### src/rtl/dvp_capture_pack.sv
// DVP camera capture: frames pixels from vsync/href, packs BYTES_PER_PIXEL bytes per word,
// tags sof/eol/eof and buffers words in a show-ahead FIFO with a valid/ready output.
module dvp_capture_pack #(
    parameter int WIDTH             = 1280,
    parameter int HEIGHT            = 720,
    parameter int BYTES_PER_PIXEL   = 2,
    parameter int LSB_FIRST         = 1,
    parameter int VSYNC_ACTIVE_HIGH = 1,
    parameter int FIFO_DEPTH        = 16
) (
    input  logic                         pclk,
    input  logic                         rst_n,
    input  logic                         enable,
    input  logic                         vsync,
    input  logic                         href,
    input  logic [7:0]                   data,
    output logic [8*BYTES_PER_PIXEL-1:0] out_data,
    output logic                         out_valid,
    input  logic                         out_ready,
    output logic                         out_sof,
    output logic                         out_eol,
    output logic                         out_eof,
    output logic                         line_err,
    output logic                         frame_abort,
    output logic                         overflow,
    input  logic                         clear
);
    localparam int PW = 8 * BYTES_PER_PIXEL;
    localparam int HW = (WIDTH > 1) ? $clog2(WIDTH) : 1;
    localparam int VW = (HEIGHT > 1) ? $clog2(HEIGHT) : 1;
    localparam int BW = (BYTES_PER_PIXEL > 1) ? $clog2(BYTES_PER_PIXEL) : 1;
    localparam int AW = $clog2(FIFO_DEPTH);
    localparam logic [HW-1:0] H_LAST  = HW'(WIDTH - 1);
    localparam logic [VW-1:0] V_LAST  = VW'(HEIGHT - 1);
    localparam logic [BW-1:0] B_LAST  = BW'(BYTES_PER_PIXEL - 1);
    localparam logic [AW:0]   DEPTH_C = (AW + 1)'(FIFO_DEPTH);

    typedef enum logic [1:0] {IDLE, WAIT_LINE, LINE, LINE_END} state_t;

    typedef struct packed {
        logic [PW-1:0] data;
        logic          sof;
        logic          eol;
        logic          eof;
    } word_t;

    state_t        state;
    logic [HW-1:0] hcnt;
    logic [VW-1:0] vcnt;
    logic [BW-1:0] bcnt;
    logic          line_full;
    logic          line_long;
    logic [PW-1:0] pix_buf;
    logic [PW-1:0] pix_next;
    logic          vs_act;
    logic          vs_act_q;
    logic          frame_start;
    logic          start_frame;
    logic          take_byte;
    logic          push_req;
    word_t         push_word;

    // Frame start is the active-to-inactive edge of the vsync pulse.
    assign vs_act      = (VSYNC_ACTIVE_HIGH != 0) ? vsync : ~vsync;
    assign frame_start = vs_act_q & ~vs_act;
    assign start_frame = frame_start && (state != IDLE || enable);
    // line_full stands in for hcnt==WIDTH, which hcnt itself cannot hold.
    assign take_byte   = href && !frame_start && !line_full &&
                         (state == WAIT_LINE || state == LINE);

    always_comb begin
        // NOTE: default first so no path leaves pix_next unassigned (no latch).
        pix_next = pix_buf;
        for (int k = 0; k < BYTES_PER_PIXEL; k++) begin
            if (bcnt == BW'((LSB_FIRST != 0) ? k : BYTES_PER_PIXEL - 1 - k))
                pix_next[8*k +: 8] = data;
        end
    end

    always_ff @(posedge pclk or negedge rst_n) begin
        if (!rst_n) begin
            vs_act_q    <= 1'b0;
            state       <= IDLE;
            hcnt        <= '0;
            vcnt        <= '0;
            bcnt        <= '0;
            line_full   <= 1'b0;
            line_long   <= 1'b0;
            pix_buf     <= '0;
            push_req    <= 1'b0;
            push_word   <= '0;
            line_err    <= 1'b0;
            frame_abort <= 1'b0;
        end else begin
            // NOTE: non-blocking throughout, so every test below sees pre-edge values.
            vs_act_q    <= vs_act;
            line_err    <= 1'b0;
            frame_abort <= 1'b0;
            push_req    <= 1'b0;

            if (take_byte) begin
                pix_buf <= pix_next;
                if (bcnt == B_LAST) begin
                    push_req       <= 1'b1;
                    push_word.data <= pix_next;
                    push_word.sof  <= (hcnt == '0) && (vcnt == '0);
                    push_word.eol  <= (hcnt == H_LAST);
                    push_word.eof  <= (hcnt == H_LAST) && (vcnt == V_LAST);
                    bcnt           <= '0;
                    if (hcnt == H_LAST) begin
                        hcnt      <= '0;
                        line_full <= 1'b1;
                    end else begin
                        hcnt <= hcnt + HW'(1);
                    end
                end else begin
                    bcnt <= bcnt + BW'(1);
                end
            end

            if (start_frame) begin
                frame_abort <= (state != IDLE);
                hcnt        <= '0;
                vcnt        <= '0;
                bcnt        <= '0;
                line_full   <= 1'b0;
                line_long   <= 1'b0;
                state       <= WAIT_LINE;
            end else begin
                case (state)
                    IDLE: ;
                    WAIT_LINE: if (href) state <= LINE;
                    LINE: begin
                        if (!href)          state     <= LINE_END;
                        else if (line_full) line_long <= 1'b1;
                    end
                    LINE_END: begin
                        line_err  <= !line_full || (bcnt != '0) || line_long;
                        hcnt      <= '0;
                        bcnt      <= '0;
                        line_full <= 1'b0;
                        line_long <= 1'b0;
                        vcnt      <= (vcnt == V_LAST) ? '0 : vcnt + VW'(1);
                        state     <= (vcnt == V_LAST) ? IDLE : WAIT_LINE;
                    end
                    default: state <= IDLE;
                endcase
            end
        end
    end

    word_t         mem [FIFO_DEPTH];
    word_t         head;
    logic [AW-1:0] wr_ptr;
    logic [AW-1:0] rd_ptr;
    logic [AW:0]   count;
    logic          pop;
    logic          wr_en;
    logic          drop;

    assign pop   = out_valid && out_ready;
    assign wr_en = push_req && ((count != DEPTH_C) || pop);
    assign drop  = push_req && (count == DEPTH_C) && !pop;

    // NOTE: storage is not reset; out_valid gates everything read from it.
    always_ff @(posedge pclk) begin
        if (wr_en) mem[wr_ptr] <= push_word;
    end

    always_ff @(posedge pclk or negedge rst_n) begin
        if (!rst_n) begin
            wr_ptr   <= '0;
            rd_ptr   <= '0;
            count    <= '0;
            overflow <= 1'b0;
        end else begin
            if (wr_en) wr_ptr <= wr_ptr + AW'(1);
            if (pop)   rd_ptr <= rd_ptr + AW'(1);
            case ({wr_en, pop})
                2'b10:   count <= count + (AW + 1)'(1);
                2'b01:   count <= count - (AW + 1)'(1);
                default: count <= count;
            endcase
            overflow <= drop || (overflow && !clear);
        end
    end

    assign head      = mem[rd_ptr];
    assign out_valid = (count != '0);
    assign out_data  = out_valid ? head.data : '0;
    assign out_sof   = out_valid && head.sof;
    assign out_eol   = out_valid && head.eol;
    assign out_eof   = out_valid && head.eof;
endmodule

### config.mk
export PLATFORM = ihp-sg13g2
export DESIGN_NAME = dvp_capture_pack
export DESIGN_NICKNAME = d
export VERILOG_FILES = /design/src/rtl/dvp_capture_pack.sv
export SDC_FILE = /design/constraint.sdc
export NUM_CORES = 1
export LEC_CHECK = 0
export ABC_AREA = 1
export BUFFER_PORTS_ARGS = -buffer_cell sg13g2_buf_4
export CAP_MARGIN = 20
export CORE_UTILIZATION = 40
export CTS_CLUSTER_SIZE = 6
export DETAILED_ROUTE_END_ITERATION = 8
export GPL_ROUTABILITY_DRIVEN = 1
export GPL_TIMING_DRIVEN = 1
export SLEW_MARGIN = 5
export SYNTH_ARGS = -nofsm -noshare
export SYNTH_HDL_FRONTEND = slang
export SYNTH_SLANG_ARGS = --single-unit
### constraint.sdc
create_clock -name pclk -period 2.4 [get_ports pclk]
set_input_delay 0.12 -clock pclk [delete_from_list [all_inputs] [get_ports pclk]]
set_output_delay 0.12 -clock pclk [all_outputs]
set_load 0.05 [all_outputs]
## After elaboration in Yosys (flattened, before gate mapping)

Memories as Yosys holds them, arrays and structs flattened.
Cells that the tools add are included.

- Memories kept: 1
- Logic and storage cells: 119
- Bits in writable memories: 304
- Output and inout bits: 23
- Input bits: 15
- Register bits: 79

- Equal/unequal tests: 13
- Bitwise gates (word level): 2
- Reduce and logical (&&, ||, !) cells: 40
- Multiplexer cells: 37
- $add $sub $neg: 7

Memories:

| name | words | width | rd ports | clocked after memory_dff | wr ports | line | text |
|---|---|---|---|---|---|---|---|
| mem | 16 | 19 | 1 | 0 | 1 | 152 | `word_t mem [FIFO_DEPTH];` |

Operator list:

| operator | number |
|---|---|
| 2-to-1 mux 11 bit | 5 |
| 2-to-1 mux 10 bit | 3 |
| 2-to-1 mux 1 bit | 20 |
| 2-to-1 mux 16 bit | 1 |
| 2-to-1 mux 8 bit | 2 |
| logical AND 1 bit | 14 |
| inequality test 3 bit, second input constant | 4 |
| nonzero test 3 bit | 4 |
| adder 11 x 1 -> 11 bit, second input constant | 1 |
| equality test 11 bit, second input constant | 1 |
| zero test 11 bit | 1 |
| adder 10 x 1 -> 10 bit, second input constant | 1 |
| equality test 10 bit, second input constant | 1 |
| zero test 10 bit | 1 |
| one-hot mux 5 bit (2 select lines) | 1 |
| AND reduction 3 bit | 3 |
| adder 4 x 1 -> 4 bit, second input constant | 2 |
| equality test 2 bit, second input constant | 3 |
| logical OR 1 bit | 6 |
| 2-to-1 mux 2 bit | 3 |
| one-hot mux 2 bit (3 select lines) | 1 |
| nonzero test 2 bit | 3 |
| adder 5 x 1 -> 5 bit, second input constant | 1 |
| equality test 5 bit, second input constant | 1 |
| other kinds (11) | 16 |

## Logic depth before layout (Yosys ltp)

Gate-level depths: netlist (run 1).

- Word-level depth: 9
- Gate-level depth with buffers: 13
- Mapped depth without buffers: 11

## Worst setup path before layout (run 1)

Ideal clock, no wire load.

- Path kind: register to output
- From: register rd_ptr[0]
- To: output port out_data[13]
- Arrival time: 1.169 ns
- Path buffers: 4
- Cell stages (with the launch flop): 10
- Slack: 1.111 ns
- Required time: 2.280 ns
- Cells stage by stage: dfrbpq_1 > buf_2 > nor2_1 > buf_1 > buf_2 > buf_2 > a22oi_1 > nand3_1 > nand3_1 > a21oi_1

- Longest elaborated chain between the ends: 2

RTL lines:

| item | line | text |
|---|---|---|
| start, declared | 155 | `logic [AW-1:0] rd_ptr;` |
| start signal, assigned | 178 | `if (pop) rd_ptr <= rd_ptr + AW'(1);` |
| memory read (16 x 19 bit) | - |  |
| 2-to-1 mux 16 bit | 190 | `assign out_data = out_valid ? head.data : '0;` |
| end, declared | 17 | `output logic [8*BYTES_PER_PIXEL-1:0] out_data,` |

Every way passes these cells.

## Worst setup path after layout (run 1)

- From: register rd_ptr[1]
- To: output port out_data[9]

Same word-level chain as after synthesis.

==> results of run 1 <==
==> kinds of logic after synthesis <==
kind of cell / after synthesis
compound gates: 455
xor+xnor: 9
buf+inv: 221
flops: 375
mux: 8
other cells: 1
simple gates: 853
==> per-stage QoR <==
stage / worst slack [ns] / power (mW)
2_1_floorplan: 1.11 / 14.6
3_5_place_dp: 0.626 / 16.5
5_1_grt: 0.109 / 24.5
3_3_place_gp: 0.704 / 16.4
4_1_cts: 0.247 / 23.6
6_report: 0.281 / 23.5
==> worst register-to-register path, stage delays in order (launching register included) <==
cell and delay, ns:
dfrbpq_1 0.23, nor2_2 0.06, nand2_2 0.04, nor3_2 0.04, nor2_2 0.10, inv_4 0.06, nor3_2 0.13, nand2_1 0.36
buf_1 0.22, buf_1 0.19, o21ai_1 0.12
==> flip-flops by register name (all words and copies together) (netlist names), 2 cells and up <==
name and flops:
wr_ptr 4, hcnt 11, mem 304, state 2, rd_ptr 4, push_word 19, pix_buf 8, vcnt 10
count 5
==> per-layer routing <==
layer	wire length [um]	part of all wire, %	global-route usage (%)	up-vias
Metal5	103	0.16	0	-
Metal1	-	-	-	7434
Metal2	32600	51	19.6	6576
Metal4	1600	2.5	0	8
Metal3	29800	46	14.0	268
==> cell usage after synthesis (all sizes together), types with 2 or more instances <==
cell    count
nand2     416
dfrbpq    375
o21ai     336
nand3     198
nand2b    153
buf       149
a21oi      89
inv        72
nor2       40
a22oi      28
nor3       22
xnor2       9
mux2        8
nor2b       8
nor4        5
nand3b      3
nand4       3
a221oi      2
and2        2
and3        2
==> cell type report <==
cell class | instances | area (sq um)
Clock buffer | 82 | 3700
Timing Repair Buffer | 273 | 2380
Fill cell | 4462 | 40200
Tie cell | 304 | 2210
Multi-Input combinational cell | 1325 | 11500
Sequential cell | 375 | 18400
Inverter | 72 | 425
==> worst max-delay path by stage <==
| stage | start | to | slack [ns] | depth (start not counted) |
|---|---|---|---|---|
| after global placement | rd_ptr[0] | out_data[7] | 0.70 | 10 |
| after global routing | rd_ptr[0] | out_data[9] | 0.11 | 10 |
| after CTS | rd_ptr[0] | out_data[9] | 0.25 | 10 |
| final | rd_ptr[1] | out_data[9] | 0.28 | 10 |
| after floorplan | rd_ptr[0] | out_data[13] | 1.11 | 9 |
| after detailed placement | rd_ptr[0] | out_data[9] | 0.63 | 10 |
==> power groups by stage <==
stage / clock, mW / sequential (mW) / combinational, mW
CTS: 7.08 / 11.0 / 5.50
global placement: 0 / 11.0 / 5.35
floorplan: 0 / 10.9 / 3.71
finish: 7.03 / 11.0 / 5.50
global route: 7.34 / 11.1 / 6.09
detailed placement: 0 / 11.1 / 5.45
==> what timing repair did <==
action / CTS / global route
endpoints found under the setup margin: 0 / 0
hold buffers: 12 / 0
endpoints found under the hold margin: 21 / 0
==> cell usage in the layout, fill, tap and decap left out <==
cell	synthesis	routed
buf_1	72	214
inv_4	3	3
and3_1	2	2
inv_8	1	1
dfrbpq_1	375	375
tiehi	1	304
nand2b_1	153	153
inv_1	66	66
nor4_1	5	5
a221oi_1	2	2
nand2_2	10	10
nor2_2	9	9
xnor2_1	9	9
dlygate4sd3_1	0	12
buf_4	32	38
o21ai_1	336	336
and2_1	2	2
a22oi_1	28	28
nand3_1	198	198
nor3_2	7	7
nand2_1	406	406
or2_1	1	1
nor2b_1	6	6
buf_16	0	81
nand3b_1	3	3
buf_2	37	9
nor3_1	15	15
a21oi_1	88	88
nand4_1	3	3
a21oi_2	1	1
mux2_1	8	8
nor2_1	31	31
nor2b_2	2	2
buf_8	8	1
inv_2	2	2
==> parameters.txt, run 1 <==
Parameter                              Value

Floorplanning
  Total number of tap cells    0
  Initial Utilization    40.4%
  Number of I/O pins    38
  Die X    317 um
  Area of the placeable core    78800 sq um
  Placement row count    74
  Overall die height    317 um
  Area of the die    101000 sq um

Clocking
  Later-pin clock latency in the skew report    0.31 ns
  Inserted Clock Buffers    80
  H-tree levels    4
  CTS tree    built
  Worst-path clk slew    0.02 ns
  Max Buffers Root-to-Sink    3
  Postcts setup bufs    0
  Post-CTS sizing    0
  Clock tree sinks    375
  Clock root buffer    buf_16

STA
  Slew @ Worst Pin    0.449 ns
  Max Slew Vio Count    0
  Worst hold slack    0.0692 ns
  Max-fanout violation count    1
  Setup repair after global routing missed its margin    no
  Final clock skew    0.00856 ns
  Number of setup violations in the final report    0
  Aggregate negative setup slack    0 ns
  Count of endpoints failing hold in the final timing report    0
  Max Freq    0.472 GHz
  Shortest clock period the worst path allows after layout    2.12 ns
  Slew HR    82.1%
  Period utilisation layout    88.3%

Setup path
  Crit path arrival time    2.00 ns
  Nature of the critical path startpoint    flop
  Most common cell on crit path    buf_1
  CP delay by family, top    buffers and inverters
  Worst endpoint required time    2.28 ns
  Worst setup path category    flop to primary output
  Critical path buffer and inverter count    6
  Critical Path Slowest Stage Cell    buf_1
  R2R cell count    10
  Worst reg2reg path startpoint    count[3]
  R2R Setup Slk    0.72 ns
  Highest net fanout along the worst path    8
  Critical Path Max Stage Delay    0.22 ns
  Endpoint type of the worst setup path    primary output
  Reg2reg end    mem[6][5]
  Ordered list of cells on the worst path    inv_1, buf_1, buf_1, buf_1, buf_1, nand3_1, nand3_1, nand3_1, a21oi_1, buf_4

Layout
  Post-layout utilization of the core    49.0%
  Area growth syn-to-layout    21.2%
  Share of layout cells above drive strength 1    6.75%
  Post-layout net count    2446
  Final instance area    38600 sq um
  Final instance count without filler cells    2431
  Number of antenna repair diodes    0

Global route
  GR Overflow Total    0
  Vias in the first global route    14500
  Wire length of the first global-routing pass    99100 um
  Global-route usage over all layers    8.29%
  Initial antenna violation count    0
  Pin count of the biggest net entering global routing    17

Detailed routing
  Initial DRC count    736
  Total number of vias    14300
  First drt pass iteration count    5
  Detailed-route DRC error count    0
  Routed Antenna Nets    0
  Drt total wl    64100 um
  Wirelength per Cell    26.4 um
  Vias/cell    5.88

Synth
  Yosys Warn Count    1
  Dominant combinational cell family by area after synthesis    simple AND/OR/NAND/NOR gates
  Fraction of synthesized area in multiplexers    0.456%
  Seq cells post-synth    375
  Part of the Yosys area used for sequential elements    57.7%
  Leading register cell type out of synthesis    dfrbpq_1
  Synthesized-area fraction occupied by ao, oa, aoi and oai cells    13.2%
  Unique cell type count in the Yosys netlist    33
  Cells taking the most area after synthesis    dfrbpq_1 58%, o21ai_1 9.6%, nand2_1 9.3%
  Top-area cell type share of the netlist area    57.7%
  Count of mapped cells out of synthesis    1922
  Fraction of the mapped netlist area in simple logic gates    22.2%
  Per-instance average area after synthesis    16.6 sq um
  Combined area of all synthesized cells    31900 sq um
  Xor/xnor share of the synthesized area    0.410%
  Leading area contributor after synthesis    dfrbpq_1

Power
  Part of the total power dissipated in sequential elements    46.7%
  Leak Pwr    2750 nW
  Max IR drop VDD    0.00988 V
  Int Pwr    17.2 mW
  Switching power of the nets    6.27 mW
  PwrDens    609 nW/um^2
  Combinational share of power    23.4%
  Portion of total power attributed to the clock network    29.9%
  Net switching fraction of the power    26.7%

Place
  Final HPWL from detailed placement    48400 um
  Dpl cells    2337
  Count of port buffers added during placement    37
  Area post-placement    34700 sq um
  Placer congestion estimate    0.474

Job
  Number of maximum-capacitance constraint violations    0

Worst hold path
  Worst min-delay path class    input port to flop
  Startpoint of the lowest-slack hold path    out_ready
  Min-Delay Path Depth    4
  Min-Delay Endpoint    overflow

Status
  Violated checks    max-fanout violations
  Status    finished, violations left
(Power assumes the default switching activity.)
==> run 2, diff against run 1 <==
--- a/config.mk
+++ b/config.mk
@@ -15,2 +15,3 @@
 export GPL_TIMING_DRIVEN = 1
+export HOLD_SLACK_MARGIN = 0.02
 export SLEW_MARGIN = 5
==> constraint.sdc (replaced) <==
create_clock -name pclk -period 2.4 [get_ports pclk]
set_input_delay 0.48 -clock pclk [delete_from_list [all_inputs] [get_ports pclk]]
set_output_delay 0.48 -clock pclk [all_outputs]
set_load 0.05 [all_outputs]
==> run 2 against run 1 <==
- the run still ends with max-fanout violations unresolved
- critical path type unchanged
- critical endpoint is now out_data[2]
- clock skew grew 0.0024 ns
- flip-flop and latch count is the same
- power grew 0.42%
- wire length grew 1.2%
- critical path depth shrank 1
- largest cell class unchanged
- clock power is essentially flat
==> parameters.txt, run 2 (synthesis results as in run 1) <==
Parameter                              Value

Status
  Status    finished, violations left
  Violated checks    max-fanout violations

Detailed routing
  Total number of vias    14400
  Drt total wl    64900 um
  Post-route Metal2 wirelength    32800 um
  Metal4 wire len    2210 um
  Routed Metal3 length    29900 um
  Wirelength per Cell    26.7 um
  First drt pass iteration count    5
  Initial DRC count    736
  Vias/cell    5.92
  Routed Antenna Nets    0
  Detailed-route DRC error count    0

Setup path
  Worst setup path category    flop to primary output
  Crit path arrival time    1.75 ns
  Nature of the critical path startpoint    flop
  Highest net fanout along the worst path    8
  Worst endpoint required time    1.92 ns
  Endpoint type of the worst setup path    primary output

Layout
  Leading cell type in the layout, fill and taps excluded    nand2_1
  Flip-flop and latch area    18400 sq um
  Registers with the most flip-flops    mem: 304 flops, push_word: 19 flops, hcnt: 11 flops
  Register ranked first by flip-flop count    mem
  Area of the multi-input gates    11500 sq um
  Number of flip-flops under the largest register name    304
  Area growth syn-to-layout    21.2%
  Final instance area    38600 sq um
  Number of antenna repair diodes    0
  Commonest cells after routing, fill and taps aside    406 x nand2_1, 375 x dfrbpq_1, 336 x o21ai_1, 304 x tiehi, 198 x nand3_1
  Post-layout net count    2443
  Share of layout cells above drive strength 1    8.07%
  Fill cell total of the finished layout    4536

Clocking
  Inserted Clock Buffers    80
  Max Buffers Root-to-Sink    3
  Clock root buffer    buf_16
  CTS tree    built
  Worst-path clk slew    0.02 ns
  Clock tree sinks    375
  Later-pin clock latency in the skew report    0.31 ns
  H-tree levels    4

Floorplanning
  Placement row count    74
  Area of the placeable core    78800 sq um
  Number of I/O pins    38
  Area of the die    101000 sq um
  Total number of tap cells    0
  Die X    317 um
  Initial Utilization    40.4%
  Overall die height    317 um

STA
  Max-fanout violation count    1
  Shortest clock period the worst path allows after layout    2.23 ns
  Max Slew Vio Count    0
  Number of setup violations in the final report    0
  Final clock skew    0.0109 ns
  Count of endpoints failing hold in the final timing report    0
  Period utilisation layout    93.0%
  Setup repair after global routing missed its margin    no
  Slew @ Worst Pin    0.454 ns
  Aggregate negative setup slack    0 ns
  Max Freq    0.448 GHz
  Slew HR    81.9%

Job
  Number of maximum-capacitance constraint violations    0

Global route
  Pin count of the biggest net entering global routing    17
  Global-route usage over all layers    8.38%
  Wire length of the first global-routing pass    100000 um
  Initial antenna violation count    0
  Vias in the first global route    14500
  GR Overflow Total    0

Power
  Leak Pwr    2740 nW
  PwrDens    612 nW/um^2
  Max IR drop VDD    0.0235 V

Place
  Final HPWL from detailed placement    48700 um
  Placer congestion estimate    0.470
  Area post-placement    34900 sq um
  Count of port buffers added during placement    37

Worst hold path
  Worst min-delay path class    input port to flop
-- run 2: cell count changes in the layout (fill, tap and decap cells not counted), sizes merged --
cell / before / now
dlygate4sd3: 12 / 0
buf: 343 / 352
-- run 2: cell type report --
| cell class | instances | share of cell area, % |
|---|---|---|
| Multi-Input combinational cell | 1325 | 29.9 |
| Timing Repair Buffer | 270 | 6.11 |
| Sequential cell | 375 | 47.6 |
| Tie cell | 304 | 5.72 |
| Clock buffer | 82 | 9.58 |
| Inverter | 72 | 1.10 |
-- run 2: critical path, cell delays in order (launching register included) --
cell	delay (ns)
dfrbpq_1	0.17
inv_1	0.10
buf_1	0.23
buf_1	0.22
buf_1	0.20
nand3_1	0.11
nand3_1	0.06
nand3_1	0.10
a21oi_1	0.10
buf_4	0.15
-- run 2: report_power, final --
group	internal (mW)	total, mW	switching, mW
clock network	4.92	7.05	2.13
logic	1.91	5.56	3.65
registers	10.5	11.0	0.520
total	17.3	23.6	6.30
-- run 2: final timing paths --
kind	startpoint	end	slack (ns)	cells past startpoint
min reg2reg	count[4]	count[4]	0.28	1
max	rd_ptr[1]	out_data[2]	0.17	9
max reg2reg	count[0]	mem[12][5]	0.66	10
max in group asynchronous	rst_n	wr_ptr[1]	1.45	3
min	vsync	vs_act_q	0.26	1
min in group asynchronous	rst_n	hcnt[0]	0.38	1
-- run 2: layer usage --
layer	vias up	share of wire (%)	global-route usage [%]
Metal1	7445	-	-
Metal2	6572	51	19.9
Metal3	351	46	14.0
Metal4	0	3.4	0.0801
Metal5	-	0	0
-- run 2: what timing repair did --
item                                    CTS  global route
gates resized for setup                   0            14
hold buffers                              0             0
setup buffers                             0             0
endpoints found under the setup margin    0             9
-- run 2: per-stage QoR --
| step | hold slack, ns | std cells | util, % | power (mW) | worst slack [ns] |
|---|---|---|---|---|---|
| 4_1_cts | 0.222 | 2428 | 48.9 | 23.6 | 0.0272 |
| 6_report | 0.262 | 2428 | 49.0 | 23.6 | 0.167 |
| 3_5_place_dp | 0.279 | 2346 | 44.3 | 16.6 | 0.387 |
| 3_3_place_gp | 0.274 | 2346 | 44.3 | 16.5 | 0.399 |
| 5_1_grt | 0.220 | 2428 | 49.0 | 24.6 | 0.0122 |
| 2_1_floorplan | 0.260 | 2225 | - | 14.6 | 0.751 |
==> run 3, diff against run 2 <==
Settings changed: CORE_MARGIN from default to 20, CORE_UTILIZATION 40 to 43, PLACE_DENSITY_LB_ADDON from default to 0.2.
==> run 3 against run 2 <==
- the flow still finishes with violations (max-fanout violations)
- wire length fell by 0.43%
- critical path depth is 1 higher
- setup slack got worse by 0.0034 ns
- global-route usage up 0.29 points
- sequential share of layout area shrank 0.18 points
- design area up 0.40%
- largest power group unchanged
- clock power about the same
==> parameters.txt, run 3 (synthesis results as in run 1) <==
Parameter                              Value

Status
  Status    finished, violations left
  Violated checks    max-fanout violations

Floorplanning
  Placement row count    71
  Die X    312 um
  Overall die height    312 um
  Number of I/O pins    38
  Area of the placeable core    72900 sq um
  Initial Utilization    43.7%
  Total number of tap cells    0
  Area of the die    97500 sq um

Place
  Placer congestion estimate    0.469
  Count of port buffers added during placement    37
  Area post-placement    35000 sq um
  Final HPWL from detailed placement    48300 um

Detailed routing
  Total number of vias    14300
  Initial DRC count    578
  Drt total wl    64600 um
  First drt pass iteration count    5
  Detailed-route DRC error count    0
  Wirelength per Cell    26.5 um
  Vias/cell    5.85
  Routed Antenna Nets    0

Layout
  Commonest cells after routing, fill and taps aside    406 x nand2_1, 374 x dfrbpq_1, 336 x o21ai_1, 304 x tiehi, 198 x nand3_1
  Area growth syn-to-layout    21.7%
  Leading cell type in the layout, fill and taps excluded    nand2_1
  Number of flip-flops under the largest register name    304
  Share of layout cells above drive strength 1    8.99%
  Number of antenna repair diodes    0
  Register ranked first by flip-flop count    mem
  Final instance area    38800 sq um
  Registers with the most flip-flops    mem: 304 flops, push_word: 19 flops, hcnt: 11 flops
  Fill cell total of the finished layout    4058
  Post-layout net count    2452

Global route
  Initial antenna violation count    0
  Vias in the first global route    14600
  Global-route usage over all layers    8.66%
  GR Overflow Total    0
  Pin count of the biggest net entering global routing    17
  Wire length of the first global-routing pass    99900 um

Setup path
  Worst setup path category    flop to primary output
  Critical Path Max Stage Delay    0.18 ns
  Endpoint type of the worst setup path    primary output
  Critical Path Slowest Stage Cell    dfrbpq_1
  Nature of the critical path startpoint    flop
  Ordered list of cells on the worst path    inv_1, buf_2, buf_4, buf_2, buf_2, nand3_1, nand3_1, nand3_1, a21oi_1, buf_4
  Crit path arrival time    1.76 ns
  R2R cell count    12
  Highest net fanout along the worst path    8
  Worst endpoint required time    1.92 ns

Power
  PwrDens    612 nW/um^2
  Max IR drop VDD    0.0124 V
  Leak Pwr    2360 nW

Job
  Number of maximum-capacitance constraint violations    0

Clocking
  Later-pin clock latency in the skew report    0.40 ns
  Worst-path clk slew    0.02 ns
  H-tree levels    4
  Max Buffers Root-to-Sink    3
  Clock tree sinks    375
  Inserted Clock Buffers    80
  CTS tree    built
  Clock root buffer    buf_8
  Postcts setup bufs    0

STA
  Max Slew Vio Count    0
  Count of endpoints failing hold in the final timing report    0
  Period utilisation layout    93.2%
  Shortest clock period the worst path allows after layout    2.24 ns
  Max-fanout violation count    1
  Slew @ Worst Pin    0.492 ns
  Number of setup violations in the final report    0
  Slew HR    80.4%
  Worst hold slack    0.174 ns
  Final clock skew    0.00567 ns
  Max Freq    0.447 GHz
  Aggregate negative setup slack    0 ns

Worst hold path
  Min-Delay Path Depth    1
  Worst min-delay path class    input port to flop
[run 3: changes by cell type in the layout (fill, tap and decap cells not counted)]
cell,delta
a21oi_1,-3
buf_2,+8
nor2_1,-1
inv_1,-2
buf_4,+7
inv_4,+1
buf_1,-7
buf_16,-1
nor2_2,+1
buf_8,+2
inv_2,+1
dfrbpq_1,-1
dfrbpq_2,+1
a21oi_2,+3
[run 3: worst paths after layout]
kind,start,end,slack [ns]
worst max-delay path,rd_ptr[1],out_data[3],0.16
min in group asynchronous,rst_n,pix_buf[7],0.27
worst min-delay path,vsync,vs_act_q,0.17
max in group asynchronous,rst_n,overflow,1.51
worst min register to register,count[4],count[4],0.28
worst max register to register,count[0],mem[3][2],0.68
[run 3: through the flow]
step | std cells | setup WS, ns | utilization, % | power [mW]
5_1_grt | 2437 | -0.0000597 | 53.2 | 24.7
2_1_floorplan | 2225 | 0.751 | - | 14.6
6_report | 2437 | 0.163 | 53.2 | 23.7
3_5_place_dp | 2355 | 0.359 | 48.0 | 16.6
4_1_cts | 2437 | 0.00548 | 53.0 | 23.7
3_3_place_gp | 2355 | 0.365 | 48.0 | 16.6
[run 3: layer usage]
metal   vias to the layer above  GRT usage (%)  routed length, um
Metal4                        0              0               1580
Metal3                      262           15.1              30600
Metal1                     7467              -                  -
Metal2                     6524           20.0              32400
Metal5                        -              0                  0
[run 3: final cells by class]
type                            count  area [sq um]  share of cell area [%]
Multi-Input combinational cell   1325         11600                    29.8
Timing Repair Buffer              279          2500                    6.46
Clock buffer                       82          3680                    9.48
Sequential cell                   375         18400                    47.4
Tie cell                          304          2210                    5.69
Inverter                           72           434                    1.12
[run 3: worst max-delay path, delay by kind of cell, from the launching register on]
family | cells | cell delay (ns)
AO/OA/AOI/OAI | 1 | 0.12
buffers and inverters | 6 | 0.81
flip-flops | 1 | 0.18
AND/OR/NAND/NOR | 3 | 0.25
[run 3: report_power, final]
part           internal (mW)  switching [mW]
Sequential              10.5           0.522
Clock                   4.89            2.13
Combinational           2.00            3.69
[run 3: repair_timing]
item | in CTS | in global routing
setup endpoints to repair | 9 | 18
gates resized for setup | 10 | 33
endpoints found under the hold margin | 0 | 0
hold buffers | 0 | 0
